`src/rtl/uart_arb_pkg.sv`:
```
// rtl/uart_arb_pkg.sv - shared types and constants for the UART transmit arbiter
package uart_arb_pkg;

  typedef enum logic [1:0] {
    IDLE       = 2'd0,
    LOCKED     = 2'd1,
    WAIT_START = 2'd2,
    WAIT_DONE  = 2'd3
  } arb_state_t;

  // Cycles allowed for the UART to raise tx_busy after a strobe
  localparam logic [2:0] START_TIMEOUT = 3'd4;

endpackage

```
`src/rtl/rr_arb2.sv`:
```
// rtl/rr_arb2.sv - two-way round-robin owner picker
module rr_arb2 (
  input  logic [1:0] valid,
  input  logic       last_owner,
  output logic [1:0] pick
);

  // On contention favour the requester that did not own the link last
  always_comb begin
    pick = 2'b00;
    if (valid[0] && valid[1]) begin
      pick = last_owner ? 2'b01 : 2'b10;
    end else if (valid[0]) begin
      pick = 2'b01;
    end else if (valid[1]) begin
      pick = 2'b10;
    end
  end

endmodule

```
`src/rtl/uart_tx_arb.sv`:
```
// rtl/uart_tx_arb.sv - arbitrates two byte requesters onto one UART transmitter
module uart_tx_arb
  import uart_arb_pkg::*;
#(
  parameter int unsigned BURST_MAX = 16,
  parameter int unsigned GAP_MAX   = 8,
  parameter logic [7:0]  EOP_CHAR  = 8'h0A
) (
  input  logic       clk,
  input  logic       reset,
  input  logic [7:0] req0_data,
  input  logic       req0_valid,
  output logic       req0_ready,
  input  logic [7:0] req1_data,
  input  logic       req1_valid,
  output logic       req1_ready,
  output logic [7:0] tx_data,
  output logic       tx_wr,
  input  logic       tx_busy,
  output logic [1:0] grant,
  output logic       err
);

  localparam logic [7:0] BURST_LIM = 8'(BURST_MAX);
  localparam logic [7:0] GAP_LIM   = 8'(GAP_MAX);

  arb_state_t state;
  logic       last_owner;
  logic [7:0] count;
  logic [7:0] gap;
  logic [2:0] timer;
  logic [1:0] pick;

  logic       owner;
  logic       owner_valid;
  logic [7:0] owner_data;
  logic       accept;
  logic [7:0] count_inc;
  logic [7:0] gap_inc;
  logic       do_release;

  rr_arb2 u_rr_arb2 (
    .valid      ({req1_valid, req0_valid}),
    .last_owner (last_owner),
    .pick       (pick)
  );

  assign owner       = grant[1];
  assign owner_valid = owner ? req1_valid : req0_valid;
  assign owner_data  = owner ? req1_data : req0_data;

  // Only the owner sees ready, and only while the UART is free
  assign req0_ready = (state == LOCKED) & grant[0] & ~tx_busy;
  assign req1_ready = (state == LOCKED) & grant[1] & ~tx_busy;
  assign accept     = owner_valid & (owner ? req1_ready : req0_ready);

  assign count_inc = count + 8'd1;
  assign gap_inc   = gap + 8'd1;

  // Ownership ends on an idle owner, an end-of-packet byte or a full burst
  assign do_release =
      ((state == LOCKED) && !owner_valid && (gap_inc == GAP_LIM)) ||
      ((state == WAIT_DONE) && !tx_busy &&
       ((tx_data == EOP_CHAR) || (count_inc == BURST_LIM)));

  // Arbiter FSM with registered grant, strobe, byte and error outputs
  always_ff @(posedge clk or negedge reset) begin
    if (!reset) begin
      state      <= IDLE;
      grant      <= 2'b00;
      last_owner <= 1'b1;
      count      <= 8'd0;
      gap        <= 8'd0;
      timer      <= 3'd0;
      tx_data    <= 8'h00;
      tx_wr      <= 1'b0;
      err        <= 1'b0;
    end else begin
      tx_wr <= 1'b0;
      if (do_release) begin
        state      <= IDLE;
        grant      <= 2'b00;
        last_owner <= owner;
        count      <= 8'd0;
        gap        <= 8'd0;
      end else begin
        case (state)
          IDLE: begin
            if (|pick) begin
              grant <= pick;
              gap   <= 8'd0;
              state <= LOCKED;
            end
          end
          LOCKED: begin
            if (accept) begin
              tx_data <= owner_data;
              tx_wr   <= 1'b1;
              timer   <= 3'd0;
              gap     <= 8'd0;
              state   <= WAIT_START;
            end else if (owner_valid) begin
              gap <= 8'd0;
            end else begin
              gap <= gap_inc;
            end
          end
          WAIT_START: begin
            if (tx_busy) begin
              state <= WAIT_DONE;
            end else if (timer == START_TIMEOUT - 3'd1) begin
              err   <= 1'b1;
              state <= WAIT_DONE;
            end else begin
              timer <= timer + 3'd1;
            end
          end
          WAIT_DONE: begin
            if (!tx_busy) begin
              count <= count_inc;
              state <= LOCKED;
            end
          end
          default: state <= IDLE;
        endcase
      end
    end
  end

endmodule
```
`config.mk`:
```
export PLATFORM = asap7
export DESIGN_NAME = uart_tx_arb
export DESIGN_NICKNAME = d
export VERILOG_FILES = /design/src/rtl/uart_arb_pkg.sv /design/src/rtl/rr_arb2.sv /design/src/rtl/uart_tx_arb.sv
export SDC_FILE = /design/constraint.sdc
export NUM_CORES = 1
export LEC_CHECK = 0
export ABC_AREA = 1
export ABC_CLOCK_PERIOD_IN_PS = 440
export BUFFER_PORTS_ARGS = -buffer_cell BUFx4_ASAP7_75t_R
export CAP_MARGIN = 10
export CORE_UTILIZATION = 62
export CORNER = TC
export DETAILED_ROUTE_END_ITERATION = 8
export GPL_TIMING_DRIVEN = 0
export PLACE_DENSITY = 0.95
export SLEW_MARGIN = 30
export SYNTH_ARGS = -nofsm -noshare
export SYNTH_HDL_FRONTEND = slang
export SYNTH_SLANG_ARGS = --single-unit
```
`constraint.sdc`:
```
# times in ps, capacitances in fF
create_clock -name clk -period 440 [get_ports clk]
set_input_delay 22 -clock clk [delete_from_list [all_inputs] [get_ports clk]]
set_output_delay 22 -clock clk [all_outputs]
set_load 1 [all_outputs]
```
Yosys cells after proc, flatten, opt, wreduce, memory -nomap -nowiden:

Index checks and enable logic that the tools add are counted.

* add/subtract/negate cells: 3
* equality and inequality tests: 15
* mux-type cells: 32
* bitwise gates (word level): 7
* reduce and logical (&&, ||, !) cells: 23

Operators with widths (number)
* $mux W8: 8
* $mux W2: 13
* $add A8 B1 Y8 const B: 2
* $eq A8 B4 Y1 const B: 2
* $pmux W8 S2: 1
* $mux W3: 3
* $ne A3 B3 Y1 const B: 3
* $eq A8 B5 Y1 const B: 1
* $pmux W2 S4: 1
* $reduce_and A4 Y1: 2
* $reduce_bool A2 Y1: 4
* $ne A2 B2 Y1 const B: 3
* $pmux W3 S2: 1
* $reduce_and A2 Y1: 3
* $and A1 B1 Y1: 5
* $logic_and A1 B1 Y1: 5
* $mux W1: 5
* $reduce_and A5 Y1: 1
* $eq A2 B2 Y1 const B: 2
* $ne A4 B4 Y1 const B: 1
* $add A3 B1 Y3 const B: 1
* $eq A3 B2 Y1 const B: 1
* $reduce_and A3 Y1: 1
* $reduce_bool A3 Y1: 1
* 7 further kinds: 10

* register bits: 34
* output and inout bits: 14

Depth between registers and ports, before layout:

Gate-level depths: netlist of run 1.

* depth in word-level cells: 8
* gate-level depth with buffers: 10

Cells and area by module:

From an unflattened synthesis of run 1, not the netlist that was laid out.

* cells, all modules: 243
* area total of the unflattened synthesis: 32.032 µm²

Modules (own cells, without submodules)
* uart_tx_arb: instances 1, cells an instance 238, area an instance 31.624 µm², seq. area each 12.889 µm²
* rr_arb2: instances 1, cells an instance 5, area an instance 0.408 µm², seq. area each 0.000 µm²

Least setup slack after synthesis of run 1:

OpenSTA, ideal clock, no wires.

* path type: reg2reg
* from: reg gap[4]
* to: reg count[1]
* data arrival time: 268.4 ps
* path slack: 145.4 ps
* cell stages (with the launch flop): 10
* period minus slack after synthesis: 294.6 ps
* path through: DFFASRHQNx1 > INVx4 > NAND2x2 > NOR2x1 > NAND2x2 > NAND2x2 > AOI21x1 > AOI21x1 > OAI21x1 > AOI21x1

* word-level cells in the longest chain between the ends: 6

RTL lines
* start, declared: line uart_tx_arb.sv:30 `logic [7:0] gap;`
* start signal, assigned: line uart_tx_arb.sv:105 `gap <= gap_inc;`
* $add A8 B1 Y8 *: line uart_tx_arb.sv:58 `assign gap_inc = gap + 8'd1;`
* $eq A8 B4 Y1 *: line uart_tx_arb.sv:62 `((state == LOCKED) && !owner_valid && (gap_inc == GAP_LIM)) ||`
* $logic_and A1 B1 Y1 *: line uart_tx_arb.sv:62
* $logic_or A1 B1 Y1 *: line uart_tx_arb.sv:62
* $ne A2 B1 Y1 (no source line) or $reduce_bool A2 Y1 (tied branches)
* $reduce_and A2 Y1 (no source line)
* end signal, assigned: line uart_tx_arb.sv:120 `count <= count_inc;`
* end, declared: line uart_tx_arb.sv:29 `logic [7:0] count;`

Every way passes the cells marked *; elsewhere a longest branch is shown, timed or not.
A chain may end at the register's enable or synchronous reset.

Worst setup path in the final report of run 1:

* from: reg gap[4]
* to: reg count[4]

The elaborated chain is that of the path after synthesis.

==> results.md, run 1 <==
- Status: complete, no violations
- Clock-pin slew on the worst setup and hold paths: roughly 34 ps
- Max_cap viols: 0
- Sequential standard cell area: between 10 and 15 sq um
- Nets: approximately 340
- Post-CTS Resized: 0
- Core Region: 50.42 sq um
- Setup violators final: 0
- Die area: 84.97 sq um
- Yosys reg bits: 34
- Crit start category: register
- Worst setup EP type: register
- WL/cell: between 1.5 and 2 um
- Port Buffers: 34
- Period minus WS final: about 320 ps
- Most common cell in the synthesized netlist: INVx1
- Min-delay src: req0_valid
- First-pass GRT wire length: between 900 and 1000 um
- Final Hold Vio Count: 0
- Area Overhead vs Synth: 23.38%
- Seq/Total Area, Yosys: 0.3989
- Warnings from Yosys: 1
- FF-to-FF setup slack: between 100 and 150 ps
- Fin Setup TNS: 0 ps
- Slew margin rel.: 0.5502
- Clock Skew: ~5.6 ps
- DP Wirelength: approximately 440 um
- Tightest Pin Transition: 143.9 ps
- Post-Syn Area per Cell: roughly 0.13 sq um
- Top post-synthesis cells by area: DFFASRHQNx1 (40%), NOR2x1 (7.6%), AO21x1 (6.5%)
- CP max FO: 10
- Cells after Synth: 244
- CTS tree: built
- R2R cell count: 9
- Top cells by count, synth: INVx1 (36), DFFASRHQNx1 (34), NOR2x1 (28)
- Via density: around 6.1
- R2r startpoint: gap[4]
- Critical path class: register to register
- Die Y: 9.218 um
- Total gr overflow: 0
- Antenna Nets Post-Route: 0
- Worst R2R End: count[4]
- Slew Limit Fails: 0
- Hold Crit Depth: 3
- Fillcell total: roughly 230
- Multi-input logic area: between 15 and 20 sq um
- Num rows: 26
- Post-CTS setup buffer count: 0
- Synth area leader: DFFASRHQNx1
- Worst EP required: between 400 and 500 ps
- Hold Crit Endpoint: grant[1]
- Initial DRC count: slightly below 50
- Worst Hold Class: primary input to register
- Yosys top cell area share: 0.3989
- Num CTS Buffers: 5
- Initial core utilization: 0.6408
- F_max: around 3.1 GHz
- Part of the cycle the worst path needs: 0.7250
- Static leakage: roughly 30 nW
- Fraction of registers with async set/reset: 1.000
- Ports: 35
- H-tree depth: 2
- Pwr Total: 431.9 uW
- # diodes: 0
- GP Congestion: 0.5306
- Total Routing Usage GR: 0.08854
- Clock Latency Late Sink: approximately 53 ps
- Netlist Area Pre-Place: ~32 sq um
- Largest net degree at the start of global routing: 34
- DRT Pass-1 Iters: 4
- RSZ-0062 raised after global routing: no
- Die Width: 9.218 um
- Via count: 2,280
- Yosys cell types: 29
- CTS sink count: 34
- Fraction of layout cells with a size suffix above 1: 0.3065
- Ys flop type: DFFASRHQNx1
- Worst EP arrival: between 300 and 400 ps
- Drt total wl: 566 um
- DRC: 0
- Pwr dens: approximately 11,000 nW/um^2
- Number of global-route vias before repair: roughly 2,300
- Peak VDD IR: roughly 2.5 mV
- CTS Root Cell: BUFx2
- Maximum clock path buffer count: 2
[cell type report]
cell class | instances | share of cell area
plain buffers | 5 | 0.01573
clock buffers | 7 | 0.01865
clock inverters | 1 | 0.002195
inverters | 43 | 0.05194
multi-input cells | 161 | 0.4184
flip-flops and latches | 34 | 0.3233
well taps | 52 | 0.03804
tie cells | 34 | 0.03731
repair buffers | 38 | 0.09437
[metrics by stage]
stage	worst slack (ps)	utilization	hold slack (ps)	cells	instance area [sq um]
6_report	121.0	0.7906	4.357	375	39.86
5_1_grt	107.9	0.7906	0.4647	375	39.86
4_1_cts	119.2	0.7906	3.339	375	39.86
3_5_place_dp	121.7	0.7684	41.21	363	38.74
3_3_place_gp	128.1	0.7684	41.45	363	38.74
2_1_floorplan	145.4	-	-4.668	277	33.75
[report_power, final]
part / leakage [nW] / switching, mW / internal (mW)
sequential: 5.63 / 0.0313 / 0.124
combinational: 23.1 / 0.110 / 0.105
clock: 0.989 / 0.0321 / 0.0297
total: 29.7 / 0.173 / 0.258
[layout by cell type (no fill, tap or decap), drive strengths merged]
cell       Yosys  layout
BUF            5      50
INV           43      44
DFFASRHQN     34      34
TIEHI          1      34
NOR2          32      32
AO21          25      25
NAND2         24      24
AND2          20      20
AOI21         12      12
AND3           9       9
OAI21          9       9
OA21           5       5
NAND3          5       5
OAI22          5       5
AND4           4       4
OR3            4       4
XOR2           2       2
AOI211         2       2
NOR3           1       1
OA211          1       1
AO221          1       1
[per-layer routing]
layer / vias to the layer above / global-route usage / wire length, um
M1: 901 / - / -
M3: 151 / 0.1928 / 304
M4: 26 / 0.04232 / 70
M7: - / 0 / 0
M2: 1202 / 0.1711 / 176
M6: 0 / 0 / 0
M5: 0 / 0.02285 / 15
[critical path, cell delays in order, from the launching register on]
cell         delay, ps
DFFASRHQNx1         86
INVx4               21
NAND2x2             15
NOR2x1              18
NAND2x2             19
NAND2x2             19
AOI21x1             14
AOI21x1             59
INVx4               25
NOR3x1              20
[registers in the layout (all words and copies together), names as in the netlist, 2 cells and up]
| signal | count |
|---|---|
| count | 8 |
| state | 2 |
| grant | 2 |
| tx_data | 8 |
| timer | 3 |
| gap | 8 |
[kinds of logic after synthesis]
| group | after synthesis | synth area share |
|---|---|---|
| compound gates | 60 | 0.2013 |
| xor+xnor | 2 | 0.009928 |
| buf+inv | 48 | 0.08348 |
| flops | 34 | 0.3989 |
| other cells | 1 | 0.001354 |
| simple gates | 99 | 0.3051 |
[what timing repair did]
item | 4_1_cts | 5_1_grt
endpoints found under the setup margin | 0 | 0
hold buffers | 4 | 0
hold endpoints to repair | 34 | 0
[worst max path at each step]
stage                       from        to  cells past startpoint
after floorplan           gap[4]  count[1]                      9
after global placement    gap[4]  count[1]                      9
after detailed placement  gap[4]  count[1]                      9
after CTS                 gap[4]  count[1]                      9
after global routing      gap[4]  count[1]                      9
final                     gap[4]  count[4]                      9
Note: power is estimated with default switching activity, not from simulation.
==> run 2, diff against run 1 <==
--- a/config.mk
+++ b/config.mk
@@ -6,14 +6,14 @@
 export NUM_CORES = 1
 export LEC_CHECK = 0
 export ABC_AREA = 1
-export ABC_CLOCK_PERIOD_IN_PS = 440
+export ABC_CLOCK_PERIOD_IN_PS = 304
 export BUFFER_PORTS_ARGS = -buffer_cell BUFx4_ASAP7_75t_R
 export CAP_MARGIN = 10
-export CORE_UTILIZATION = 62
+export CORE_UTILIZATION = 58
 export CORNER = TC
 export DETAILED_ROUTE_END_ITERATION = 8
 export GPL_TIMING_DRIVEN = 0
-export PLACE_DENSITY = 0.95
+export PLACE_DENSITY = 0.91
 export SLEW_MARGIN = 30
 export SYNTH_ARGS = -nofsm -noshare
 export SYNTH_HDL_FRONTEND = slang
==> constraint.sdc (replaced) <==
# times in ps, capacitances in fF
create_clock -name clk -period 304 [get_ports clk]
set_input_delay 15.2 -clock clk [delete_from_list [all_inputs] [get_ports clk]]
set_output_delay 15.2 -clock clk [all_outputs]
set_load 1 [all_outputs]
==> run 2 against run 1 <==
  * Global-route usage fell by 0.60 points
  * Cell area rose by 3.6%
  * Clock skew fell by 0.70 ps
==> results.md, run 2 (synthesis gave the netlist of run 1 again) <==
- M3 wire length: 312 um (+2.6%)
- DRT Pass-1 Iters: 4 (unchanged)
- Top Layer Used: M5
- Fillcell total: 253 (+12%)
- Antenna Nets Post-Route: 0 (unchanged)
- Peak VDD IR: 3.600 mV (+41%)
- Status: complete, no violations
- Clock-pin slew on the worst setup and hold paths: 31 ps (-3 ps)
- Placement-stage cell area: 38.80 sq um (+0.15%)
- Area Overhead vs Synth: 27.80%
- Die area: 89.55 sq um (+5.4%)
- WL/cell: 1.489 um (-1.4%)
- Final Hold Vio Count: 0 (unchanged)
- Wire length on M4: 52 um (-26%)
- Nets: 360 (+5.0%)
- Pwr dens: 14,740 nW/um^2 (+36%)
- Total Routing Usage GR: 0.08254 (-0.006001)
- Die Y: 9.463 um (+2.7%)
- Critical path origin: gap[5]
- Num rows: 27 (+3.8%)
- Most common cell after layout, fill and taps aside: INVx1
- DP Wirelength: 437.1 um (-1.6%)
- CP max FO: 8 (-2)
- Max_cap viols: 0 (unchanged)
- Pwr Total: 608.5 uW (+41%)
- Setup violators final: 0 (unchanged)
- Static leakage: 32.85 nW (+11%)
- Clock Skew: 4.915 ps (-0.7032 ps)
- Via count: 2,386 (+4.6%)
- Final worst slack: 6.238 ps (-114.8 ps)
- Initial core utilization: 0.5991 (-0.04174)
- Period minus WS final: 297.8 ps (-21.23 ps)
- Crit start category: register
- Critical path class: register to register
- Worst EP arrival: 333 ps (-20 ps)
- # diodes: 0 (unchanged)
- Total gr overflow: 0 (unchanged)
- Multi-input logic area: 16.80 sq um (+0.70%)
- Ports: 35 (unchanged)
- Pre-CTS WS: -13.56 ps (-135.3 ps)
- Slew Limit Fails: 0 (unchanged)
- Final Cell Area: 41.29 sq um (+3.6%)
- CTS sink count: 34 (unchanged)
- Sequential standard cell area: 12.89 sq um (unchanged)
- Most frequent cells in the layout: INVx1 (36), DFFASRHQNx1 (34), TIEHIx1 (34), BUFx4 (34), NOR2x1 (28)
- F_max: 3.358 GHz (+7.1%)
- CTS tree: built
- Largest net degree at the start of global routing: 34 (unchanged)
- Largest regs: count: 8 flops, gap: 8 flops, tx_data: 8 flops
- Fraction of layout cells with a size suffix above 1: 0.3422 (+0.03568)
- R2r startpoint: gap[5]
- Drt total wl: 585 um (+3.4%)
- Core Region: 53.93 sq um (+7.0%)
- First-pass GRT wire length: 945 um (-2.8%)
- RSZ-0062 raised after global routing: yes
- DRC: 0 (unchanged)
- Worst EP required: 339 ps (-135 ps)
- Initial DRC count: 48 (-2.0%)
- CTS Root Cell: BUFx2
- Worst setup EP type: register
- Clock Latency Late Sink: 52 ps (-2 ps)
- Num CTS Buffers: 5 (unchanged)
- Slew margin rel.: 0.5428 (-0.007431)
- Worst Hold Class: primary input to register
- Number of global-route vias before repair: 2,257 (-1.3%)
- Maximum clock path buffer count: 2 (unchanged)
- H-tree depth: 2 (unchanged)
- GP Congestion: 0.5199 (-2.0%)
- Via density: 6.071 (-0.14%)
- Min-delay src: req1_data[5]
- Part of the cycle the worst path needs: 0.9795 (+0.2545)
- Tightest Pin Transition: 146.3 ps (+2.378 ps)
- Die Width: 9.463 um (+2.7%)
- M2 WL: 198 um (+13%)
- Port Buffers: 34 (unchanged)
==> run 2: changes by cell type in the layout (fill, tap and decap cells not counted), sizes merged <==
cell	change
INV	-1
BUF	+17
==> run 2: critical path: stages, from the launching register on <==
cell and delay [ps]:
DFFASRHQNx1 80, INVx3 19, NAND2x2 19, NOR2x1 17, NAND2x2 27, NAND2x2 16, NAND2x2 18, AOI21x1 34
NAND2x1 22, AND3x1 27
==> run 2: final cells by class <==
cell class | count | share of cell area
Multi-Input combinational cell | 161 | 0.4068
Sequential cell | 34 | 0.3121
Timing Repair Buffer | 55 | 0.1292
Inverter | 43 | 0.05014
Tap cell | 54 | 0.03814
Tie cell | 34 | 0.03602
Buffer | 5 | 0.01518
Clock buffer | 7 | 0.01236
==> run 2: per-stage QoR <==
stage / std cells / hold WS, ps / util / TNS [ps]
floorplan: 277 / -11.47 / - / 0
global placement: 365 / 34.21 / 0.7194 / -43.26
detailed placement: 365 / 34.75 / 0.7194 / -70.08
CTS: 379 / 1.707 / 0.7399 / 0
global route: 393 / 2.132 / 0.7656 / -20.29
finish: 393 / 4.447 / 0.7656 / 0
==> run 2: routing by layer <==
| layer | global-route usage | vias to the layer above |
|---|---|---|
| M1 | - | 934 |
| M2 | 0.1594 | 1272 |
| M3 | 0.1847 | 151 |
| M4 | 0.02821 | 29 |
| M5 | 0.02707 | 0 |
| M6 | 0 | 0 |
| M7 | 0 | - |
==> run 2: worst paths after layout <==
check	endpoint	slack, ps	depth (start not counted)
setup / recovery	count[0]	6	9
hold / removal	tx_data[5]	4	3
setup reg to reg	count[0]	6	9
min in group asynchronous	last_owner	17	5
hold reg to reg	timer[2]	62	1
max in group asynchronous	tx_data[4]	214	5
==> run 2: power breakdown <==
group,switching (mW),leakage [nW],internal [mW]
clock,0.0415,0.477,0.0232
combinational,0.162,26.7,0.158
sequential,0.0452,5.63,0.179
==> run 2: timing repair <==
item | in CTS | in global routing
pin swaps | 1 | 10
setup buffers | 2 | 13
gates resized for setup | 0 | 2
endpoints found under the hold margin | 34 | 1
setup endpoints to repair | 11 | 5
hold buffers | 5 | 1
==> run 3, diff against run 2 <==
--- a/config.mk
+++ b/config.mk
@@ -9,11 +9,11 @@
 export ABC_CLOCK_PERIOD_IN_PS = 304
 export BUFFER_PORTS_ARGS = -buffer_cell BUFx4_ASAP7_75t_R
 export CAP_MARGIN = 10
-export CORE_UTILIZATION = 58
+export CORE_UTILIZATION = 45
 export CORNER = TC
 export DETAILED_ROUTE_END_ITERATION = 8
 export GPL_TIMING_DRIVEN = 0
-export PLACE_DENSITY = 0.91
+export PLACE_DENSITY = 0.76
 export SLEW_MARGIN = 30
 export SYNTH_ARGS = -nofsm -noshare
 export SYNTH_HDL_FRONTEND = slang
==> constraint.sdc (replaced) <==
# times in ps, capacitances in fF
create_clock -name clk -period 304 [get_ports clk]
set_input_delay 15.2 -clock clk [delete_from_list [all_inputs] [get_ports clk]]
set_output_delay 15.2 -clock clk [all_outputs]
set_load 10 [all_outputs]
==> run 3 against run 2 <==
  * Power grew 18%
  * Via count down 2.1%
  * Sequential cell count is the same
  * Wire length fell by 1.0%
  * Maximum frequency is 1.1% higher
  * Sequential share of layout area fell by 0.42 points
  * Setup slack gained 3.3 ps
  * Largest cell class unchanged
==> results.md, run 3 (synthesis gave the netlist of run 1 again) <==
- Fillcell total: 375 (+48%)
- Maximum clock path buffer count: 2 (unchanged)
- First-pass GRT wire length: 966 um (+2.2%)
- Ports: 35 (unchanged)
- Die area: 109.7 sq um (+22%)
- Area Overhead vs Synth: 29.56%
- Critical path origin: gap[5]
- Critical path class: register to register
- Max_cap viols: 0 (unchanged)
- Multi-input logic area: 16.71 sq um (-0.52%)
- H-tree depth: 2 (unchanged)
- Antenna Nets Post-Route: 0 (unchanged)
- Most common cell after layout, fill and taps aside: INVx1
- Worst EP required: 338 ps (about the same)
- Clock-pin slew on the worst setup and hold paths: 34 ps (+3 ps)
- Clock Skew: 5.995 ps (+1.080 ps)
- Number of global-route vias before repair: 2,270 (+0.58%)
- Clock Latency Late Sink: 53 ps (+2 ps)
- Via density: 5.765 (-5.0%)
- Pwr dens: 17,170 nW/um^2 (+16%)
- Worst EP arrival: 329 ps (-4 ps)
- Num rows: 31 (+15%)
- Port Buffers: 34 (unchanged)
- DRT Pass-1 Iters: 2 (-2)
- Most frequent cells in the layout: INVx1 (36), DFFASRHQNx1 (34), TIEHIx1 (34), BUFx4 (34), NOR2x1 (28)
- RSZ-0062 raised after global routing: yes
- CTS Root Cell: BUFx2
- Wire length on M4: 44 um (-15%)
- Nets: 363 (+0.83%)
- Min-delay src: req1_data[2]
- Worst Hold Class: primary input to register
- Initial core utilization: 0.4582 (-0.1409)
- Peak VDD IR: 3.865 mV (+7.4%)
- CP max FO: 5 (-3)
- DP Wirelength: 412.9 um (-5.5%)
- Crit start category: register
- M3 wire length: 305 um (-2.2%)
- Initial DRC count: 30 (-38%)
- Sequential standard cell area: 12.89 sq um (unchanged)
- M2 WL: 205 um (+3.5%)
- Final Hold Vio Count: 0 (unchanged)
- Fin Setup TNS: 0 ps (unchanged)
- Slew margin rel.: 0.5412 (-0.001608)
- Status: complete, no violations
- Placed Instances: 373 (+2.2%)
- GP Congestion: 0.5390 (+3.7%)
- Tightest Pin Transition: 146.8 ps (+0.5147 ps)
- Post-CTS Resized: 0 (unchanged)
- Worst setup EP type: register
- Via count: 2,335 (-2.1%)
- Part of the cycle the worst path needs: 0.9686 (-0.01090)
- Layout Utilization: 0.5937 (-0.1719)
- DRC: 0 (unchanged)
- Die Y: 10.47 um (+11%)
- Fraction of layout cells with a size suffix above 1: 0.3528 (+0.01059)
- Drt total wl: 579 um (-1.0%)
- Period minus WS final: 294.4 ps (-3.314 ps)
- Largest regs: count: 8 flops, gap: 8 flops, tx_data: 8 flops
- Core Region: 70.51 sq um (+31%)
- Die Width: 10.47 um (+11%)
- Num CTS Buffers: 5 (unchanged)
- Cell Count, Final, Fillers Out: 405 (+3.1%)
- CTS sink count: 34 (unchanged)
- Total gr overflow: 0 (unchanged)
- Setup violators final: 0 (unchanged)
- WL/cell: 1.430 um (-4.0%)
- CTS tree: built
- Static leakage: 32.69 nW (-0.51%)
- Total Routing Usage GR: 0.06721 (-0.01533)
- Largest net degree at the start of global routing: 34 (unchanged)
- R2r startpoint: gap[5]
- Slew Limit Fails: 0 (unchanged)
- # diodes: 0 (unchanged)
- F_max: 3.396 GHz (+1.1%)
run 3: cell types whose count changed in the layout (fill, tap and decap cells not counted), moves of 2 or more:
cell,before,now
AND3x2,0,2
BUFx2,14,19
AND3x1,9,7
BUFx3,13,11
run 3: layout make-up:
type	count	share of cell area
flip-flops and latches	34	0.3079
tie cells	34	0.03553
plain buffers	5	0.01498
multi-input cells	161	0.3992
repair buffers	58	0.1303
well taps	62	0.04319
clock buffers	8	0.01951
inverters	43	0.04946
run 3: critical path, cell delays in order (launching register included):
cell and delay (ps):
DFFASRHQNx1 81, BUFx3 29, NAND3x1 18, NOR2x1 19
NAND2x2 19, INVx2 13, NAND2x1 16, OAI21x1 21
BUFx3 29, AND3x1 17, NOR2x1 11
run 3: final timing paths:
kind	slack, ps	depth (start not counted)	endpoint
worst min register to register	62	1	count[1]
max in group asynchronous	216	5	count[0]
worst max register to register	10	10	count[7]
min in group asynchronous	16	5	last_owner
worst max-delay path	10	10	count[7]
worst min-delay path	3	3	tx_data[2]
run 3: per-layer routing:
metal / GRT usage / part of all wire / vias up
M2: 0.1345 / 0.35 / 1245
M7: 0 / 0 / -
M5: 0.01912 / 0.040 / 0
M3: 0.1472 / 0.53 / 119
M1: - / - / 941
M6: 0 / 0 / 0
M4: 0.02498 / 0.076 / 30
run 3: timing repair:
item,CTS,global route
pin swaps,1,4
endpoints found under the setup margin,11,8
setup buffers,3,9
endpoints found under the hold margin,35,6
hold buffers,6,6
run 3: power breakdown:
group	internal [mW]	total, mW	switching (mW)
registers	0.179	0.221	0.0420
clock network	0.0446	0.0889	0.0444
logic	0.164	0.409	0.245
total	0.387	0.719	0.331
run 3: through the flow:
stage / instance area (sq um) / power, mW / setup slack (ps) / hold slack [ps]
after floorplan: 33.78 / 0.5440 / 4.741 / -11.47
after global placement: 39.06 / 0.6184 / -9.857 / 34.90
after detailed placement: 39.06 / 0.6203 / -11.06 / 35.19
after CTS: 40.63 / 0.7124 / 0.3548 / 0.6338
after global routing: 41.86 / 0.7440 / -2.409 / 1.358
final: 41.86 / 0.7186 / 9.552 / 3.396
